### src/rtl/aes_pkg.sv
`default_nettype none
// ============================================================================
// Package     : aes_pkg
// Description : Shared AES-128 key-expansion definitions. Provides the S-box,
//               the round-constant table, round-key and schedule typedefs,
//               a single-round key-expansion function and a full-schedule
//               helper (fn_key_expansion) for existing software-style users.
//               Every user of the key schedule goes through the same S-box.
// Revision    : 1.0 - initial release
// ============================================================================
package aes_pkg;

    localparam int N_ROUNDS = 10;
    localparam int SCHED_W  = 1408;

    // Bit 0 is the MSB of byte 0; word 0 occupies bits [0:31].
    typedef logic [0:127]         round_key_t;
    typedef logic [0:SCHED_W-1]   key_sched_t;

    typedef enum logic [1:0] {
        ST_IDLE   = 2'd0,
        ST_EXPAND = 2'd1,
        ST_DONE   = 2'd2
    } ks_state_t;

    localparam logic [7:0] SBOX [0:255] = '{
        8'h63, 8'h7c, 8'h77, 8'h7b, 8'hf2, 8'h6b, 8'h6f, 8'hc5, 8'h30, 8'h01, 8'h67, 8'h2b, 8'hfe, 8'hd7, 8'hab, 8'h76,
        8'hca, 8'h82, 8'hc9, 8'h7d, 8'hfa, 8'h59, 8'h47, 8'hf0, 8'had, 8'hd4, 8'ha2, 8'haf, 8'h9c, 8'ha4, 8'h72, 8'hc0,
        8'hb7, 8'hfd, 8'h93, 8'h26, 8'h36, 8'h3f, 8'hf7, 8'hcc, 8'h34, 8'ha5, 8'he5, 8'hf1, 8'h71, 8'hd8, 8'h31, 8'h15,
        8'h04, 8'hc7, 8'h23, 8'hc3, 8'h18, 8'h96, 8'h05, 8'h9a, 8'h07, 8'h12, 8'h80, 8'he2, 8'heb, 8'h27, 8'hb2, 8'h75,
        8'h09, 8'h83, 8'h2c, 8'h1a, 8'h1b, 8'h6e, 8'h5a, 8'ha0, 8'h52, 8'h3b, 8'hd6, 8'hb3, 8'h29, 8'he3, 8'h2f, 8'h84,
        8'h53, 8'hd1, 8'h00, 8'hed, 8'h20, 8'hfc, 8'hb1, 8'h5b, 8'h6a, 8'hcb, 8'hbe, 8'h39, 8'h4a, 8'h4c, 8'h58, 8'hcf,
        8'hd0, 8'hef, 8'haa, 8'hfb, 8'h43, 8'h4d, 8'h33, 8'h85, 8'h45, 8'hf9, 8'h02, 8'h7f, 8'h50, 8'h3c, 8'h9f, 8'ha8,
        8'h51, 8'ha3, 8'h40, 8'h8f, 8'h92, 8'h9d, 8'h38, 8'hf5, 8'hbc, 8'hb6, 8'hda, 8'h21, 8'h10, 8'hff, 8'hf3, 8'hd2,
        8'hcd, 8'h0c, 8'h13, 8'hec, 8'h5f, 8'h97, 8'h44, 8'h17, 8'hc4, 8'ha7, 8'h7e, 8'h3d, 8'h64, 8'h5d, 8'h19, 8'h73,
        8'h60, 8'h81, 8'h4f, 8'hdc, 8'h22, 8'h2a, 8'h90, 8'h88, 8'h46, 8'hee, 8'hb8, 8'h14, 8'hde, 8'h5e, 8'h0b, 8'hdb,
        8'he0, 8'h32, 8'h3a, 8'h0a, 8'h49, 8'h06, 8'h24, 8'h5c, 8'hc2, 8'hd3, 8'hac, 8'h62, 8'h91, 8'h95, 8'he4, 8'h79,
        8'he7, 8'hc8, 8'h37, 8'h6d, 8'h8d, 8'hd5, 8'h4e, 8'ha9, 8'h6c, 8'h56, 8'hf4, 8'hea, 8'h65, 8'h7a, 8'hae, 8'h08,
        8'hba, 8'h78, 8'h25, 8'h2e, 8'h1c, 8'ha6, 8'hb4, 8'hc6, 8'he8, 8'hdd, 8'h74, 8'h1f, 8'h4b, 8'hbd, 8'h8b, 8'h8a,
        8'h70, 8'h3e, 8'hb5, 8'h66, 8'h48, 8'h03, 8'hf6, 8'h0e, 8'h61, 8'h35, 8'h57, 8'hb9, 8'h86, 8'hc1, 8'h1d, 8'h9e,
        8'he1, 8'hf8, 8'h98, 8'h11, 8'h69, 8'hd9, 8'h8e, 8'h94, 8'h9b, 8'h1e, 8'h87, 8'he9, 8'hce, 8'h55, 8'h28, 8'hdf,
        8'h8c, 8'ha1, 8'h89, 8'h0d, 8'hbf, 8'he6, 8'h42, 8'h68, 8'h41, 8'h99, 8'h2d, 8'h0f, 8'hb0, 8'h54, 8'hbb, 8'h16
    };

    // Index 0 is unused (slot 0 is the cipher key itself).
    localparam logic [7:0] RCON [0:10] = '{
        8'h00, 8'h01, 8'h02, 8'h04, 8'h08, 8'h10, 8'h20, 8'h40, 8'h80, 8'h1b, 8'h36
    };

    function automatic logic [0:31] fn_sub_word(input logic [0:31] w);
        return {SBOX[w[0:7]], SBOX[w[8:15]], SBOX[w[16:23]], SBOX[w[24:31]]};
    endfunction

    function automatic round_key_t fn_key_round(input round_key_t prev, input logic [7:0] rcon);
        logic [0:31] w0;
        logic [0:31] w1;
        logic [0:31] w2;
        logic [0:31] w3;
        logic [0:31] t;
        w0 = prev[0:31];
        w1 = prev[32:63];
        w2 = prev[64:95];
        w3 = prev[96:127];
        // RotWord moves byte 0 of w3 to the end before substitution.
        t  = fn_sub_word({w3[8:31], w3[0:7]}) ^ {rcon, 24'h000000};
        w0 = w0 ^ t;
        w1 = w1 ^ w0;
        w2 = w2 ^ w1;
        w3 = w3 ^ w2;
        return {w0, w1, w2, w3};
    endfunction

    function automatic key_sched_t fn_key_expansion(input round_key_t key);
        key_sched_t s;
        round_key_t rk;
        rk         = key;
        s          = '0;
        s[0 +: 128] = key;
        for (int r = 1; r <= N_ROUNDS; r++) begin
            rk               = fn_key_round(rk, RCON[r]);
            s[128*r +: 128] = rk;
        end
        return s;
    endfunction

endpackage
`default_nettype wire

### src/rtl/aes_key_round.sv
`default_nettype none
// ============================================================================
// Module      : aes_key_round
// Description : Purely combinational AES-128 round-key expansion step.
//               Ports: prev_key (previous round key), rcon (round constant),
//                      next_key (following round key).
// Revision    : 1.0 - initial release
// ============================================================================
module aes_key_round
    import aes_pkg::*;
(
    input  round_key_t  prev_key,
    input  logic [7:0]  rcon,
    output round_key_t  next_key
);

    assign next_key = fn_key_round(prev_key, rcon);

endmodule
`default_nettype wire

### src/rtl/aes_key_sched_ctrl.sv
`default_nettype none
// ============================================================================
// Module      : aes_key_sched_ctrl
// Description : Iterative AES-128 key-schedule controller. Accepts a cipher
//               key on a valid/ready handshake, expands one round key per
//               cycle through a single shared aes_key_round instance, and
//               holds the full 11-slot schedule stable for the datapath.
//               Ports: clk, rst_n (sync, active-low), i_key_valid/i_key/
//                      o_key_ready (key handshake), i_flush (sync abort),
//                      o_key_schedule (round key r at bits [128r +: 128]),
//                      o_sched_valid, o_busy, o_epoch (completed-key count).
// Revision    : 1.0 - initial release
// ============================================================================
module aes_key_sched_ctrl #(
    parameter int N_ROUNDS = 10,
    parameter int KEY_W    = 128,
    parameter int EPOCH_W  = 4
) (
    input  logic                          clk,
    input  logic                          rst_n,
    input  logic                          i_key_valid,
    input  logic [0:KEY_W-1]              i_key,
    output logic                          o_key_ready,
    input  logic                          i_flush,
    output logic [0:(N_ROUNDS+1)*KEY_W-1] o_key_schedule,
    output logic                          o_sched_valid,
    output logic                          o_busy,
    output logic [EPOCH_W-1:0]            o_epoch
);

    import aes_pkg::*;

    if (N_ROUNDS != 10 || KEY_W != 128) begin : g_bad_cfg
        $error("aes_key_sched_ctrl supports only AES-128 (N_ROUNDS=10, KEY_W=128)");
    end

    localparam logic [3:0] LAST_ROUND = 4'(N_ROUNDS);

    ks_state_t   state;
    logic [3:0]  rcnt;
    round_key_t  slot [0:N_ROUNDS];
    round_key_t  prev_key;
    round_key_t  next_key;
    logic [7:0]  round_rcon;
    logic        accept;

    // Ready is combinational so a flush in the same cycle blocks the handshake.
    assign o_key_ready = rst_n && (state != ST_EXPAND) && !i_flush;
    assign accept      = i_key_valid && o_key_ready;

    // rcnt is at least 1 whenever the expansion result is actually stored.
    assign prev_key   = slot[rcnt - 4'd1];
    assign round_rcon = RCON[rcnt];

    aes_key_round u_round (
        .prev_key (prev_key),
        .rcon     (round_rcon),
        .next_key (next_key)
    );

    for (genvar r = 0; r <= N_ROUNDS; r++) begin : g_pack
        assign o_key_schedule[KEY_W*r +: KEY_W] = slot[r];
    end

    always_ff @(posedge clk) begin
        if (!rst_n) begin
            state         <= ST_IDLE;
            rcnt          <= '0;
            o_sched_valid <= 1'b0;
            o_busy        <= 1'b0;
            o_epoch       <= '0;
            for (int r = 0; r <= N_ROUNDS; r++) begin
                slot[r] <= '0;
            end
        end else if (i_flush) begin
            // Epoch deliberately survives a flush.
            state         <= ST_IDLE;
            rcnt          <= '0;
            o_sched_valid <= 1'b0;
            o_busy        <= 1'b0;
            for (int r = 0; r <= N_ROUNDS; r++) begin
                slot[r] <= '0;
            end
        end else if (accept) begin
            // Uncomputed slots are zeroed so no stale round key leaks out.
            slot[0] <= i_key;
            for (int r = 1; r <= N_ROUNDS; r++) begin
                slot[r] <= '0;
            end
            rcnt          <= 4'd1;
            state         <= ST_EXPAND;
            o_sched_valid <= 1'b0;
            o_busy        <= 1'b1;
        end else if (state == ST_EXPAND) begin
            slot[rcnt] <= next_key;
            if (rcnt == LAST_ROUND) begin
                state         <= ST_DONE;
                o_sched_valid <= 1'b1;
                o_busy        <= 1'b0;
                o_epoch       <= o_epoch + 1'b1;
            end else begin
                rcnt <= rcnt + 4'd1;
            end
        end
    end

endmodule
`default_nettype wire

### config.mk
export PLATFORM = asap7
export DESIGN_NAME = aes_key_sched_ctrl
export DESIGN_NICKNAME = d
export VERILOG_FILES = /design/src/rtl/aes_pkg.sv /design/src/rtl/aes_key_round.sv /design/src/rtl/aes_key_sched_ctrl.sv
export SDC_FILE = /design/constraint.sdc
export NUM_CORES = 2
export LEC_CHECK = 0
export BUFFER_PORTS_ARGS = -buffer_cell BUFx2_ASAP7_75t_R
export CORE_UTILIZATION = 44
export CORNER = TC
export DETAILED_ROUTE_END_ITERATION = 12
export SYNTH_ARGS = -nofsm -noshare
export SYNTH_HDL_FRONTEND = slang
export SYNTH_SLANG_ARGS = --single-unit
### constraint.sdc
# times in ps, capacitances in fF
create_clock -name clk -period 800 [get_ports clk]
set_clock_uncertainty 10 [all_clocks]
set_input_delay 0 -clock clk [delete_from_list [all_inputs] [get_ports clk]]
set_output_delay 0 -clock clk [all_outputs]
set_load 1 [all_outputs]
==> results.py <==
metrics = {
    "grt": {
        "overflow": 0,
        "grt_pass1_vias": 130000,
        "track_usage_pct": 20.4,
        "grt_pass1_wl_um": 98400,
        "grt_max_degree": 146,
    },
    "placed_design": {
        "pre_cts_ws_ps": 9.18,
        "io_buffers": 1546,
        "numPlacedInstances": 14900,
        "hpwl_um": 51300,
        "place.gp.congestion": 0.704,
        "placed_area_mm2": 0.00179,
    },
    "drt": {
        "drc": 0,
        "topRoutingLayerUsed": "M7",
        "wl_m4_um": 13900,
        "totalWireLength_um": 74600,
        "first_pass_iters": 5,
        "routed-wl-m3_um": 33200,
        "m2_length_um": 23100,
        "drt_iter0_markers": 4315,
        "vias": 159000,
        "viasPerCell": 9.67,
        "ant_nets": 0,
        "wl_per_cell_um": 4.53,
    },
    "die": {
        "dieWidth_um": 64.1,
        "ios": 1547,
        "start_util_pct": 44.3,
        "core-area_mm2": 0.00384,
        "die_h_um": 64.1,
        "die-area_mm2": 0.00411,
        "row_count": 229,
    },
    "power": {
        "irDropWorstVdd_mv": 3.13,
        "power.share.clock_pct": 31.2,
        "intPower_w": 0.00591,
        "sequentialPowerShare_pct": 33.3,
        "comb_power_share_pct": 35.4,
        "swShare_pct": 36.0,
        "p_leak_nw": 2030,
        "p_switching_w": 0.00333,
        "power_density_mw_per_mm2": 4700,
    },
    "clock_network": {
        "cts.root.buffer_cell": "BUFx16f",
        "cts-htree-levels": 3,
        "clock-sinks": 2058,
        "cts_tree": "done",
        "cts-root-to-sink-buffers": 4,
        "clk_pin_slew_worst_paths_ps": 17,
        "insertion_delay_ps": 139,
        "numCtsBuffers": 117,
    },
    "logic_synthesis": {
        "yosys.area_share.simple_pct": 17.8,
        "synth_top_area_cell": "DFFHQNx1",
        "ys_seq_elements": 2058,
        "synthAdderAreaFrac_pct": 0.0695,
        "synthCells": 13500,
        "synth_ff_type": "DFFHQNx1",
        "syn_avg_cell_area_um2": 0.126,
        "yosysWarnings": 1,
        "synth_comb_area_leader": "compound AO/OA/AOI/OAI gates",
        "synth.distinct_cells": 48,
        "yosysSeqAreaShare_pct": 35.3,
        "synth_xor_area_share_pct": 2.04,
        "synth_nets": 13600,
        "synthTopCellsByArea": "DFFHQNx1 35%, OAI22x1 10%, OA211x2 7.2%",
        "synth_compound_area_share_pct": 34.2,
        "synth_top_area_share_pct": 35.3,
        "netlist_area_mm2": 0.00170,
        "async_flop_share_pct": 0,
    },
    "cells_and_area": {
        "antenna_cells": 0,
        "seqCellArea_um2": 600,
        "fin_nets": 15800,
        "final_cells": 16500,
        "final_area_mm2": 0.00197,
        "fill_cells": 19200,
        "area_delta_synth_final_pct": 15.7,
        "multi_input_area_um2": 920,
        "drive_gt1_share_pct": 40.1,
    },
    "timing": {
        "min_period_over_period_pct": 104,
        "tns_ps": -1160,
        "rsz0062_at_grt": "true",
        "fin_crit_ps": 832,
        "whs_ps": 21.1,
        "hold_viol_final": 0,
        "max_clock_freq_ghz": 1.20,
        "setup_viol": 181,
        "worst_slew_pin_slew_ps": 353,
        "final_max_slew_viol_count": 67,
        "setup_ws_ps": -32.3,
        "slew_headroom_pct": -10.4,
    },
    "critical_path": {
        "cp.required_ps": 916,
        "cp_common_cell": "XNOR2x2",
        "critPathCaptureType": "register",
        "start_kind": "register",
        "ff2ff_setup_slack_ps": -32,
        "crit_chain": "BUFx3 -> BUFx6f -> BUFx10 -> NAND2x1 -> OA211x2 -> AO21x1 -> OA21x2 -> AO21x1 -> XNOR2x2 -> XOR2x2 -> XNOR2x2 -> XNOR2x2 -> AO222x2 -> BUFx2",
        "cp_slowest_cell": "DFFHQNx3",
        "arrival_ps": 948,
        "critPathKind": "register to register",
        "cp_max_fo": 106,
        "cpPeakStageDelay_ps": 86,
    },
    "hold_path": {
        "min_path_type": "input pin to register",
    },
    "outcome": {
        "violations": "max-slew violations, negative setup slack",
        "outcome": "complete, but fails checks",
    },
    "run": {
        "maxCapViolCount": 0,
    },
}
==> synthesized netlist by cell type, types with 3 or more instances <==
| cell | instances |
|---|---|
| BUFx4f | 11 |
| OR4x1 | 81 |
| AOI211x1 | 53 |
| OAI21x1 | 137 |
| OA22x2 | 7 |
| NAND3x1 | 35 |
| OR5x1 | 10 |
| OA221x2 | 4 |
| AO22x1 | 28 |
| NOR3x1 | 15 |
| DFFHQNx1 | 2058 |
| INVx1 | 1702 |
| OA33x2 | 17 |
| OR3x1 | 556 |
| OA222x2 | 7 |
| XOR2x2 | 48 |
| BUFx2 | 1270 |
| AOI221x1 | 37 |
| AND4x1 | 105 |
| AND2x2 | 581 |
| OA21x2 | 470 |
| AO222x2 | 56 |
| AO211x2 | 37 |
| AOI21x1 | 414 |
| AO31x2 | 16 |
| AO21x1 | 778 |
| XNOR2x2 | 166 |
| NAND2x1 | 1197 |
| AND3x1 | 466 |
| OAI22x1 | 1169 |
| BUFx6f | 3 |
| NOR2x1 | 215 |
| AO32x1 | 149 |
| AO221x1 | 128 |
| MAJx2 | 9 |
| AO33x2 | 8 |
| OR2x2 | 71 |
| OA31x2 | 26 |
| AND5x1 | 28 |
| BUFx3 | 135 |
| OA211x2 | 1053 |
| AOI22x1 | 106 |
==> path summary, 6_finish.rpt <==
kind                                           startpoint                        end  depth (start not counted)
worst max-delay path                 rcnt[1]$_SDFFE_PP0P_       slot[0][3]$_DFFE_PP_                         14
worst min-delay path                           i_key[106]      slot[0][21]$_DFFE_PP_                         10
worst max register to register       rcnt[1]$_SDFFE_PP0P_       slot[0][3]$_DFFE_PP_                         14
worst min register to register  slot[2][62]$_SDFFCE_PN0P_  slot[2][62]$_SDFFCE_PN0P_                          1
==> metal layers <==
metal	vias to the layer above	track usage [%]
M6	38	0.279
M4	2657	10.9
M1	51500	-
M7	-	0.416
M5	153	6.04
M2	86700	44.0
M3	18100	39.0
==> placed cells by master, fill, tap and decap left out, types with 128 or more instances in the layout <==
master,Yosys,layout
OR3x1,556,554
AO221x1,128,128
INVx1,1702,1699
OAI21x1,137,137
BUFx2,1270,2751
OA21x2,470,470
NOR2x1,215,215
AND3x1,466,462
AO32x1,149,149
AOI21x1,414,414
AO21x1,778,776
OA211x2,1053,1054
OAI22x1,1169,1169
AND2x2,581,578
XNOR2x2,166,166
DFFHQNx1,2058,2055
BUFx6f,3,188
BUFx3,135,533
NAND2x1,1197,1197
==> registers in the layout, indices dropped and copies added, names as in the netlist <==
register  cells
state         1
o_busy        1
rcnt          4
o_epoch       4
slot       2048
==> final cells by class <==
| cell class | instances | area share [%] |
|---|---|---|
| timing repair buffer | 3508 | 14.5 |
| sequential | 2058 | 30.5 |
| inverter | 1704 | 3.80 |
| clock buffer | 175 | 3.08 |
| clock inverter | 38 | 0.229 |
| multi-input combinational | 8295 | 46.8 |
| tap | 689 | 1.02 |
==> critical path, delay by kind of cell, from the launching register on <==
| family | cells | cell delay (ps) |
|---|---|---|
| compound gates | 5 | 181 |
| buf+inv | 4 | 174 |
| xor+xnor | 4 | 167 |
| flops | 1 | 86 |
| simple gates | 1 | 50 |
==> through the flow <==
step | utilization, % | power (W)
global route | 51.2 | 0.00934
global placement | 46.6 | 0.00599
floorplan | - | 0.00531
detailed placement | 46.6 | 0.00600
finish | 51.2 | 0.00924
CTS | 50.5 | 0.00887
==> power by group through the flow <==
stage	sequential, W	clock (W)	combinational [W]
after CTS	0.00309	0.00286	0.00292
after floorplan	0.00319	0	0.00212
final	0.00308	0.00289	0.00327
after global placement	0.00319	0	0.00280
after detailed placement	0.00319	0	0.00281
after global routing	0.00308	0.00295	0.00331
==> cell families (layout without fill, tap and decap cells) <==
family,after synthesis,count (layout)
AO/OA/AOI/OAI,4701,4702
flip-flops,2058,2058
buffers and inverters,3123,5425
adder cells (fa/ha/maj),9,9
AND/OR/NAND/NOR,3365,3365
XOR/XNOR,216,219
==> what timing repair did <==
action | 4_1_cts | 5_1_grt
hold endpoints to repair | 144 | 0
endpoints found under the setup margin | 0 | 612
hold buffers | 1190 | 0
gates resized for setup | 0 | 43
setup buffers | 0 | 201
Power figures use the tool's default switching activity.
